## config.mk

```make
export PLATFORM = asap7
export DESIGN_NAME = sigma_delta_adc_scheduler_flat
export DESIGN_NICKNAME = d
export VERILOG_FILES = /design/src/rtl/sigma_delta_pkg.sv /design/src/rtl/sigma_delta_adc_scheduler_if.sv /design/src/rtl/sigma_delta_rr_arbiter.sv /design/src/rtl/sigma_delta_adc_scheduler.sv /design/src/flat_wrapper.sv
export SDC_FILE = /design/constraint.sdc
export NUM_CORES = 1
export LEC_CHECK = 0
export BUFFER_PORTS_ARGS = -buffer_cell BUFx2_ASAP7_75t_R
export CORE_UTILIZATION = 45
export CORNER = WC
export CTS_CLUSTER_DIAMETER = 15
export DETAILED_ROUTE_END_ITERATION = 8
export GPL_TIMING_DRIVEN = 1
export PLACE_DENSITY = 0.76
export SETUP_SLACK_MARGIN = 30.0
export SLEW_MARGIN = 0
export SYNTH_ARGS = -nofsm -noshare
export SYNTH_HDL_FRONTEND = slang
export SYNTH_HIERARCHICAL = 1
export SYNTH_MINIMUM_KEEP_SIZE = 0
export SYNTH_SLANG_ARGS = --single-unit
```

## constraint.sdc

```tcl
# times in ps, capacitances in fF
create_clock -name clk -period 680 [get_ports clk]
set_clock_uncertainty 15 [all_clocks]
set_input_delay 136 -clock clk [delete_from_list [all_inputs] [get_ports clk]]
set_output_delay 136 -clock clk [all_outputs]
set_load 0.5 [all_outputs]
```

## src/rtl/sigma_delta_pkg.sv

```systemverilog
// Shared constants and helpers for the sigma-delta ADC harness and scheduler.
package sigma_delta_pkg;

    localparam int unsigned CIC_STAGES_DEF = 2;
    localparam int unsigned OSR_DEF        = 1024;

    // CIC output growth: 2 sign/guard bits plus log2(OSR) per integrator stage
    function automatic int unsigned calc_adc_bitlen(input int unsigned cic_stages,
                                                    input int unsigned osr);
        return 2 + cic_stages * $clog2(osr);
    endfunction

    localparam int unsigned ADC_BITLEN_DEF = calc_adc_bitlen(CIC_STAGES_DEF, OSR_DEF);

endpackage

```

## src/rtl/sigma_delta_adc_scheduler_if.sv

```systemverilog
// Scheduled sample stream: data tagged with channel index, valid/ready handshake.
interface sigma_delta_adc_scheduler_if #(
    parameter int unsigned ADC_BITLEN = 22,
    parameter int unsigned CH_W       = 2
) ();

    logic [ADC_BITLEN-1:0] out_data;
    logic [CH_W-1:0]       out_ch;
    logic                  out_valid;
    logic                  out_ready;

    modport master (
        output out_data,
        output out_ch,
        output out_valid,
        input  out_ready
    );

    modport slave (
        input  out_data,
        input  out_ch,
        input  out_valid,
        output out_ready
    );

endinterface

```

## src/rtl/sigma_delta_rr_arbiter.sv

```systemverilog
// Combinational round-robin arbiter: first requester at or after ptr wins.
module sigma_delta_rr_arbiter #(
    parameter int unsigned N  = 4,
    parameter int unsigned IW = $clog2(N)
) (
    input  logic [N-1:0]  req,
    input  logic [IW-1:0] ptr,
    output logic [N-1:0]  grant_c,
    output logic [IW-1:0] idx_c,
    output logic          any_c
);

    logic [IW-1:0] cand;

    // Scan N positions starting at ptr, wrapping modulo N
    always_comb begin
        grant_c = '0;
        idx_c   = '0;
        any_c   = 1'b0;
        cand    = '0;
        for (int unsigned k = 0; k < N; k++) begin
            cand = IW'((32'(ptr) + k) % N);
            if (!any_c && req[cand]) begin
                any_c         = 1'b1;
                idx_c         = cand;
                grant_c[cand] = 1'b1;
            end
        end
    end

endmodule

```

## src/rtl/sigma_delta_adc_scheduler.sv

```systemverilog
// Merges NUM_CH decimated ADC streams onto one tagged valid/ready stream,
// discarding CIC start-up samples and flagging per-channel overruns.
module sigma_delta_adc_scheduler
    import sigma_delta_pkg::*;
#(
    parameter int unsigned NUM_CH         = 4,
    parameter int unsigned ADC_BITLEN     = ADC_BITLEN_DEF,
    parameter int unsigned SETTLE_SAMPLES = CIC_STAGES_DEF,
    parameter int unsigned CH_W           = $clog2(NUM_CH)
) (
    input  logic                         clk,
    input  logic                         rst,
    input  logic                         enable,
    input  logic [NUM_CH*ADC_BITLEN-1:0] ch_sample,
    input  logic [NUM_CH-1:0]            ch_valid,
    sigma_delta_adc_scheduler_if.master  out_if,
    output logic [NUM_CH-1:0]            settled,
    output logic [NUM_CH-1:0]            overrun,
    input  logic                         overrun_clr
);

    localparam int unsigned CNT_W = (SETTLE_SAMPLES > 0) ? $clog2(SETTLE_SAMPLES + 1) : 1;
    localparam logic [CNT_W-1:0] SETTLE_CNT = CNT_W'(SETTLE_SAMPLES);

    logic [CNT_W-1:0]      cnt_q  [NUM_CH];
    logic [CNT_W-1:0]      cnt_d  [NUM_CH];
    logic [ADC_BITLEN-1:0] hold_q [NUM_CH];
    logic [ADC_BITLEN-1:0] hold_d [NUM_CH];
    logic [NUM_CH-1:0]     pend_q;
    logic [NUM_CH-1:0]     pend_d;
    logic [NUM_CH-1:0]     ovr_set_c;
    logic [NUM_CH-1:0]     overrun_d;
    logic [NUM_CH-1:0]     settled_d;
    logic [CH_W-1:0]       ptr_q;
    logic [CH_W-1:0]       ptr_d;

    logic [ADC_BITLEN-1:0] out_data_d;
    logic [CH_W-1:0]       out_ch_d;
    logic                  out_valid_d;

    logic                  slot_free_c;
    logic [NUM_CH-1:0]     arb_req_c;
    logic [NUM_CH-1:0]     arb_grant_c;
    logic [CH_W-1:0]       arb_idx_c;
    logic                  arb_any_c;
    logic [NUM_CH-1:0]     gnt_c;
    logic                  gnt_any_c;

    // Grants only while running and when the output slot can take a sample
    always_comb begin
        slot_free_c = !out_if.out_valid || out_if.out_ready;
        arb_req_c   = pend_q & {NUM_CH{enable}};
        gnt_c       = arb_grant_c & {NUM_CH{slot_free_c}};
        gnt_any_c   = arb_any_c && slot_free_c;
    end

    sigma_delta_rr_arbiter #(
        .N  (NUM_CH),
        .IW (CH_W)
    ) u_arb (
        .req     (arb_req_c),
        .ptr     (ptr_q),
        .grant_c (arb_grant_c),
        .idx_c   (arb_idx_c),
        .any_c   (arb_any_c)
    );

    // Next-state for settle counters, holding registers, flags, pointer and output slot
    always_comb begin
        cnt_d       = cnt_q;
        hold_d      = hold_q;
        pend_d      = pend_q;
        ovr_set_c   = '0;
        settled_d   = '0;
        ptr_d       = ptr_q;
        out_data_d  = out_if.out_data;
        out_ch_d    = out_if.out_ch;
        out_valid_d = out_if.out_valid;

        for (int i = 0; i < NUM_CH; i++) begin
            if (!enable) begin
                cnt_d[i]  = '0;
                pend_d[i] = 1'b0;
            end else begin
                if (ch_valid[i] && (cnt_q[i] < SETTLE_CNT)) begin
                    cnt_d[i] = cnt_q[i] + CNT_W'(1);
                end
                if (gnt_c[i]) begin
                    pend_d[i] = 1'b0;
                end
                // A strobe only lands once the channel was already settled
                if (ch_valid[i] && (cnt_q[i] == SETTLE_CNT)) begin
                    if (!pend_q[i] || gnt_c[i]) begin
                        pend_d[i] = 1'b1;
                        hold_d[i] = ch_sample[i*ADC_BITLEN +: ADC_BITLEN];
                    end else begin
                        ovr_set_c[i] = 1'b1;
                    end
                end
            end
            settled_d[i] = enable && (cnt_d[i] == SETTLE_CNT);
        end

        overrun_d = ovr_set_c | (overrun & ~{NUM_CH{overrun_clr}});

        if (gnt_any_c) begin
            out_data_d  = hold_q[arb_idx_c];
            out_ch_d    = arb_idx_c;
            out_valid_d = 1'b1;
            ptr_d       = (arb_idx_c == CH_W'(NUM_CH - 1)) ? '0 : arb_idx_c + CH_W'(1);
        end else if (out_if.out_ready) begin
            out_valid_d = 1'b0;
        end
    end

    // State registers with synchronous active-low reset
    always_ff @(posedge clk) begin
        if (!rst) begin
            cnt_q            <= '{default: '0};
            hold_q           <= '{default: '0};
            pend_q           <= '0;
            ptr_q            <= '0;
            settled          <= '0;
            overrun          <= '0;
            out_if.out_data  <= '0;
            out_if.out_ch    <= '0;
            out_if.out_valid <= 1'b0;
        end else begin
            cnt_q            <= cnt_d;
            hold_q           <= hold_d;
            pend_q           <= pend_d;
            ptr_q            <= ptr_d;
            settled          <= settled_d;
            overrun          <= overrun_d;
            out_if.out_data  <= out_data_d;
            out_if.out_ch    <= out_ch_d;
            out_if.out_valid <= out_valid_d;
        end
    end

endmodule

```

## src/flat_wrapper.sv

```systemverilog
// flat-port wrapper written by rule: the top's interface ports become plain ports
module sigma_delta_adc_scheduler_flat import sigma_delta_pkg::*;
#(
    parameter int unsigned NUM_CH         = 4,
    parameter int unsigned ADC_BITLEN     = ADC_BITLEN_DEF,
    parameter int unsigned SETTLE_SAMPLES = CIC_STAGES_DEF,
    parameter int unsigned CH_W           = $clog2(NUM_CH)
)
  (clk, rst, enable, ch_sample, ch_valid, settled, overrun, overrun_clr, out_if_out_data, out_if_out_ch, out_if_out_valid, out_if_out_ready);
  sigma_delta_adc_scheduler_if #(.ADC_BITLEN(ADC_BITLEN), .CH_W(CH_W)) out_if_i ();
  input  logic clk;
  input  logic rst;
  input  logic enable;
  input  logic [NUM_CH*ADC_BITLEN-1:0] ch_sample;
  input  logic [NUM_CH-1:0] ch_valid;
  output logic [NUM_CH-1:0] settled;
  output logic [NUM_CH-1:0] overrun;
  input  logic overrun_clr;
  output wire logic [$bits(out_if_i.out_data)-1:0] out_if_out_data;
  output wire logic [$bits(out_if_i.out_ch)-1:0] out_if_out_ch;
  output wire logic [$bits(out_if_i.out_valid)-1:0] out_if_out_valid;
  input wire logic [$bits(out_if_i.out_ready)-1:0] out_if_out_ready;
  assign out_if_out_data = out_if_i.out_data;
  assign out_if_out_ch = out_if_i.out_ch;
  assign out_if_out_valid = out_if_i.out_valid;
  assign out_if_i.out_ready = out_if_out_ready;
  sigma_delta_adc_scheduler #(.NUM_CH(NUM_CH), .ADC_BITLEN(ADC_BITLEN), .SETTLE_SAMPLES(SETTLE_SAMPLES), .CH_W(CH_W)) u_core (.clk(clk), .rst(rst), .enable(enable), .ch_sample(ch_sample), .ch_valid(ch_valid), .out_if(out_if_i), .settled(settled), .overrun(overrun), .overrun_clr(overrun_clr));
endmodule
```

# Yosys cells after proc, flatten, opt, wreduce, memory -nomap -nowiden
# Cells that the tools add are included.
# W data, S select, Z words.
# classes
mux	66
div_mod_pow	0
n_addsub	8
n_eq_ne	9
reduce_logical	39
bitwise	9
n_shift	0
magnitude_cmp	13
multipliers	0
# ops
cell	count
$bmux W22 S2	1
$mux W22	2
$mux W1	38
$mux W2	13
$logic_and A1 B1 Y1	20
$eq A2 B2 Y1 const B	9
$mux W4	4
$or A4 B4 Y4	4
$add A2 B1 Y2 const B	6
$and A4 B4 Y4	3
$lt A2 B3 Y1 const B	4
$reduce_and A3 Y1	4
$bmux W1 S2	4
$demux W1 S2	4
$ge A2 B1 Y1 const B	4
$logic_not A1 Y1	8
$lt A2 B2 Y1 const B	4
$logic_or A1 B1 Y1	5
$add A2 B2 Y2 const B	2
$not A4 Y4	1
$ge A3 B3 Y1 const B	1
$not A2 Y3	1
$reduce_and A2 Y1	1
$reduce_bool A2 Y1	1
# totals
inputBits	97
n_memories	0
mem_bits_ro	0
regBits	135
ram_bits	0
output_inout_bits	33
latch_bits	0

# Logic depth before layout (Yosys ltp)
# depth
depth_word	19
depth_mapped	13
mapped_depth_nobuf	9

# Hierarchy
# The synthesis kept the hierarchy.
# modules_own_cells
mod	seq_area_each_um2	area_each_um2	cells_each	instances
sigma_delta_adc_scheduler	39.366	104.116	843	1
sigma_delta_rr_arbiter	0.000	3.951	36	1

# Worst setup path before layout
# Ideal clock, no wire load.
# synth_path
path_type	input to register
start	input enable
end	register, netlist name u_core/out_if.out_data[20]
slack_ps	58.6
t_arrival_ps	576.8
required_ps	635.5
path_stages	13
setup_time_ps	29.5
path_buffers	5
path_cell_list	BUFx3 -> AND2x2 -> BUFx12f -> INVx1 -> OR3x1 -> OA211x2 -> BUFx6f -> BUFx2 -> BUFx2 -> NAND2x1 -> OA211x2 -> OR3x1 -> AND3x1
# synth_between
elab_chain_len	17
# synth_rtl
item	line_no	rtl
start, declared	flat_wrapper.sv:13	input logic enable;
$and A4 B4 Y4 *	sigma_delta_adc_scheduler.sv:52	arb_req_c = pend_q & {NUM_CH{enable}};
named net u_core.arb_req_c[0]	sigma_delta_adc_scheduler.sv:42	logic [NUM_CH-1:0] arb_req_c;
$bmux W1 S2	sigma_delta_rr_arbiter.sv:23	if (!any_c && req[cand]) begin
$mux W1 (implied by the code)	sigma_delta_rr_arbiter.sv:23	
$mux W1	sigma_delta_rr_arbiter.sv:23	
$logic_not A1 Y1	sigma_delta_rr_arbiter.sv:23	
$logic_and A1 B1 Y1	sigma_delta_rr_arbiter.sv:23	
$mux W1	sigma_delta_rr_arbiter.sv:23	
(+2 left out)	--	
$mux W1	sigma_delta_rr_arbiter.sv:23	
$logic_not A1 Y1	sigma_delta_rr_arbiter.sv:23	
$logic_and A1 B1 Y1	sigma_delta_rr_arbiter.sv:23	
$mux W2 *	sigma_delta_rr_arbiter.sv:23	
named net u_core.arb_idx_c[0]	sigma_delta_adc_scheduler.sv:44	logic [CH_W-1:0] arb_idx_c;
$not A2 Y3 (implied by the code) *	sigma_delta_adc_scheduler.sv:107	out_data_d = hold_q[arb_idx_c];
$bmux W22 S2 *	sigma_delta_adc_scheduler.sv:107	
$mux W22 (implied by the code) * (2 in series)	sigma_delta_adc_scheduler.sv:107	
# Mark *: on every way through the listed nets, which the timed path passes. The rest lies on a longest branch. The select of a mux whose other input is x is not followed.
# A chain may end at the register's enable or synchronous reset.

# Worst setup path in the final report
# layout_path
start	register u_core.ptr_q[1]
end	register, netlist name u_core/out_if.out_data[15]
# layout_between
elab_chain_len	16
# layout_rtl
item	line_no	rtl
start, declared	sigma_delta_adc_scheduler.sv:34	logic [CH_W-1:0] ptr_q;
start signal, assigned	sigma_delta_adc_scheduler.sv:132	ptr_q <= ptr_d;
branches (longest 11 deep; another with $add A2 B1 Y2)	--	
$mux W2 *	sigma_delta_rr_arbiter.sv:23	
named net u_core.arb_idx_c[0]	sigma_delta_adc_scheduler.sv:44	
$not A2 Y3 (implied by the code) *	sigma_delta_adc_scheduler.sv:107	
$bmux W22 S2 *	sigma_delta_adc_scheduler.sv:107	
$mux W22 (implied by the code) * (2 in series)	sigma_delta_adc_scheduler.sv:107	
# Mark *: on every way through the listed nets, which the timed path passes. The select of a mux whose other input is x is not followed.

==> metrics <==
run status complete, no violations; Final Hold Violating Endpoints 0; via count 7,081; Slew headroom 33.2%; R2R cell count 10; starting density of the core 45.5%; # Post-CTS Setup Buffers 0; DIE AREA 306 µm²; Port Buffers 129; total track usage 8.30%; min Tclk post-route 570 ps; CTS resizes 0; crit path launch u_core/ptr_q[1]; # IOs 130; worst slew pin tran 214 ps; dpl cells 981; Finished Layout Cells 1,011; Critical Path Max Stage Delay 88 ps; first-pass GRT wire length 3230 µm; die width 17.5 µm; Placer Congestion 0.543; NumNets Final 983; total wire length 2130 µm; vias in the first global route 6,295; area delta synth->final 2.51%; grt ovf 0; depth of the CTS H-tree 4; syn nets 976; Worst Setup Start Kind register; setup violators final 0; Rows 57; Crit Reg-Reg Startpoint u_core/ptr_q[1]; Crit Path Class reg -> reg; #FFs+latches synth 135; Clock Tree Root BUFx4; slowest CP cell INVx1; hold path endpoint u_core/hold_q[13]; r2r setup slk 110 ps; fraction of layout cells with a size suffix above 1 40.1%; DRT antenna net count 0; Die Ht 17.5 µm; peak supply drop 1.74 mV; commonest cells after routing, fill and taps aside 145 x BUFx2, 143 x INVx1, 142 x OA211x2; dpl ws 66.8 ps; critical path cell sequence INVx1, INVx8, NAND2x2, AO21x1, OA211x2, BUFx6f, NAND2x1, OA211x2, OR3x1, AND3x1; Min-Delay Path Depth 2; post-synth cell types 29; PD cells 4150 nW/µm²; Worst setup EP type register; Ys Warns 34; GR peak layer M2; TritonCTS Buffers 17; Clock Sinks 135; CTS Hold Bufs 0; worst hold start ch_sample[79]; drt drc 0; Initial DRT Pass Iterations 4; # diodes 0; Reg clk slew, reported paths 24 ps; largest net degree at the start of global routing 57; global routing usage on M4 3.12%; worst min path class in -> reg; Final Slew Violations 0; delay-heaviest family, CP buffers and inverters; mapped cell area 108 µm²; Max Cap Violations 0; worst reg2reg path endpoint u_core/out_if.out_data[15]; Clk Latency, worst-skew pair 123 ps; fmax 1760 MHz; M3 Use GR 14.1%; leak pwr 1630 nW; Vias/cell 7.00; CTS tree built; register area share after synthesis 36.4%; Post-Synthesis Cells 879; Setup WS post-layout 110 ps; DR WL/cell 2.10 µm; setup_tns 0 ps; RSZ-0062 raised after global routing false; placed wire-length estimate 1530 µm; DR iter-0 viols 217; CP max FO 28; core area 238 µm²; crit share post-route 83.8%; Bufs and invs on worst path 3; critical path data arrival time 668 ps; critical path data required time 779 ps; commonest non-fill, non-tap cell in the layout BUFx2; Syn Area/Cell 0.123 µm²; Max clock buf depth 2; cell mode on critical path OA211x2; M2 usage 21.4%
==> cell families after synthesis <==
group,after synthesis,share of synthesized area [%]
AO/OA/AOI/OAI,300,28.7
AND/OR/NAND/NOR,136,11.2
buffers and inverters,307,23.5
flip-flops,135,36.4
XOR/XNOR,1,0.148
==> report_power, final <==
part           internal, mW  switching, mW  total, mW  leakage, nW
combinational        0.0105        0.00853     0.0202         1130
clock                 0.173         0.0772      0.250          152
sequential            0.188       0.000857      0.189          340
total                 0.371         0.0866      0.459         1620
==> registers in the layout (all words and copies together), names as in the netlist, 2 cells and up <==
signal	count
u_core/cnt_q	8
u_core/hold_q	88
u_core/out_if.out_ch	2
u_core/out_if.out_data	22
u_core/overrun	4
u_core/pend_q	4
u_core/ptr_q	2
u_core/settled	4
==> synth_stat cells (all sizes together) <==
cell	count	area [µm²]
NOR2	1	0.0875
AND3	30	2.62
OR3	23	2.01
OA211	142	16.6
INV	144	6.40
AO22	1	0.131
OA21	7	0.714
AOI22	1	0.146
XOR2	1	0.160
AO32	4	0.467
OR2	1	0.0875
NAND2	55	4.87
OAI22	1	0.146
BUF	163	19.0
AND4	5	0.525
AOI21	5	0.583
OAI21	1	0.117
DFFHQN	135	39.4
OA22	1	0.146
AND2	20	1.75
AO21	137	12.0
OR4	1	0.102
==> worst max path at each step <==
stage / end / cells after the start
after detailed placement: u_core/out_if.out_data[7] / 10
after global placement: u_core/out_if.out_data[21] / 10
final: u_core/out_if.out_data[15] / 10
after CTS: u_core/out_if.out_data[18] / 10
after floorplan: u_core/out_if.out_data[20] / 13
after global routing: u_core/out_if.out_data[7] / 10
==> stage by stage <==
| step | power (mW) | hold WS (ps) | utilization (%) | area (µm²) |
|---|---|---|---|---|
| after CTS | 0.460 | 43.1 | 46.6 | 111 |
| after global placement | 0.215 | 100 | 43.6 | 104 |
| after detailed placement | 0.215 | 100 | 43.6 | 104 |
| final | 0.459 | 46.6 | 46.6 | 111 |
| after floorplan | 0.209 | 99.1 | - | 108 |
| after global routing | 0.467 | 37.7 | 46.6 | 111 |
==> metal layers <==
| layer | vias to the layer above | part of all wire, % | routed length [µm] |
|---|---|---|---|
| M4 | 81 | 9.8 | 208 |
| M7 | - | 0 | 0 |
| M5 | 0 | 3.1 | 65 |
| M6 | 0 | 0 | 0 |
| M3 | 401 | 42 | 901 |
| M2 | 3727 | 45 | 949 |
| M1 | 2872 | - | - |
==> layout make-up <==
class | instances | area, µm²
fillers | 1215 | 127
well taps | 114 | 3.32
clock inverters | 2 | 0.219
inverters | 144 | 6.40
flip-flops and latches | 135 | 39.4
multi-input cells | 437 | 43.3
repair buffers | 151 | 11.3
clock buffers | 28 | 6.93
No activity file was read; power rests on OpenSTA's default activity.
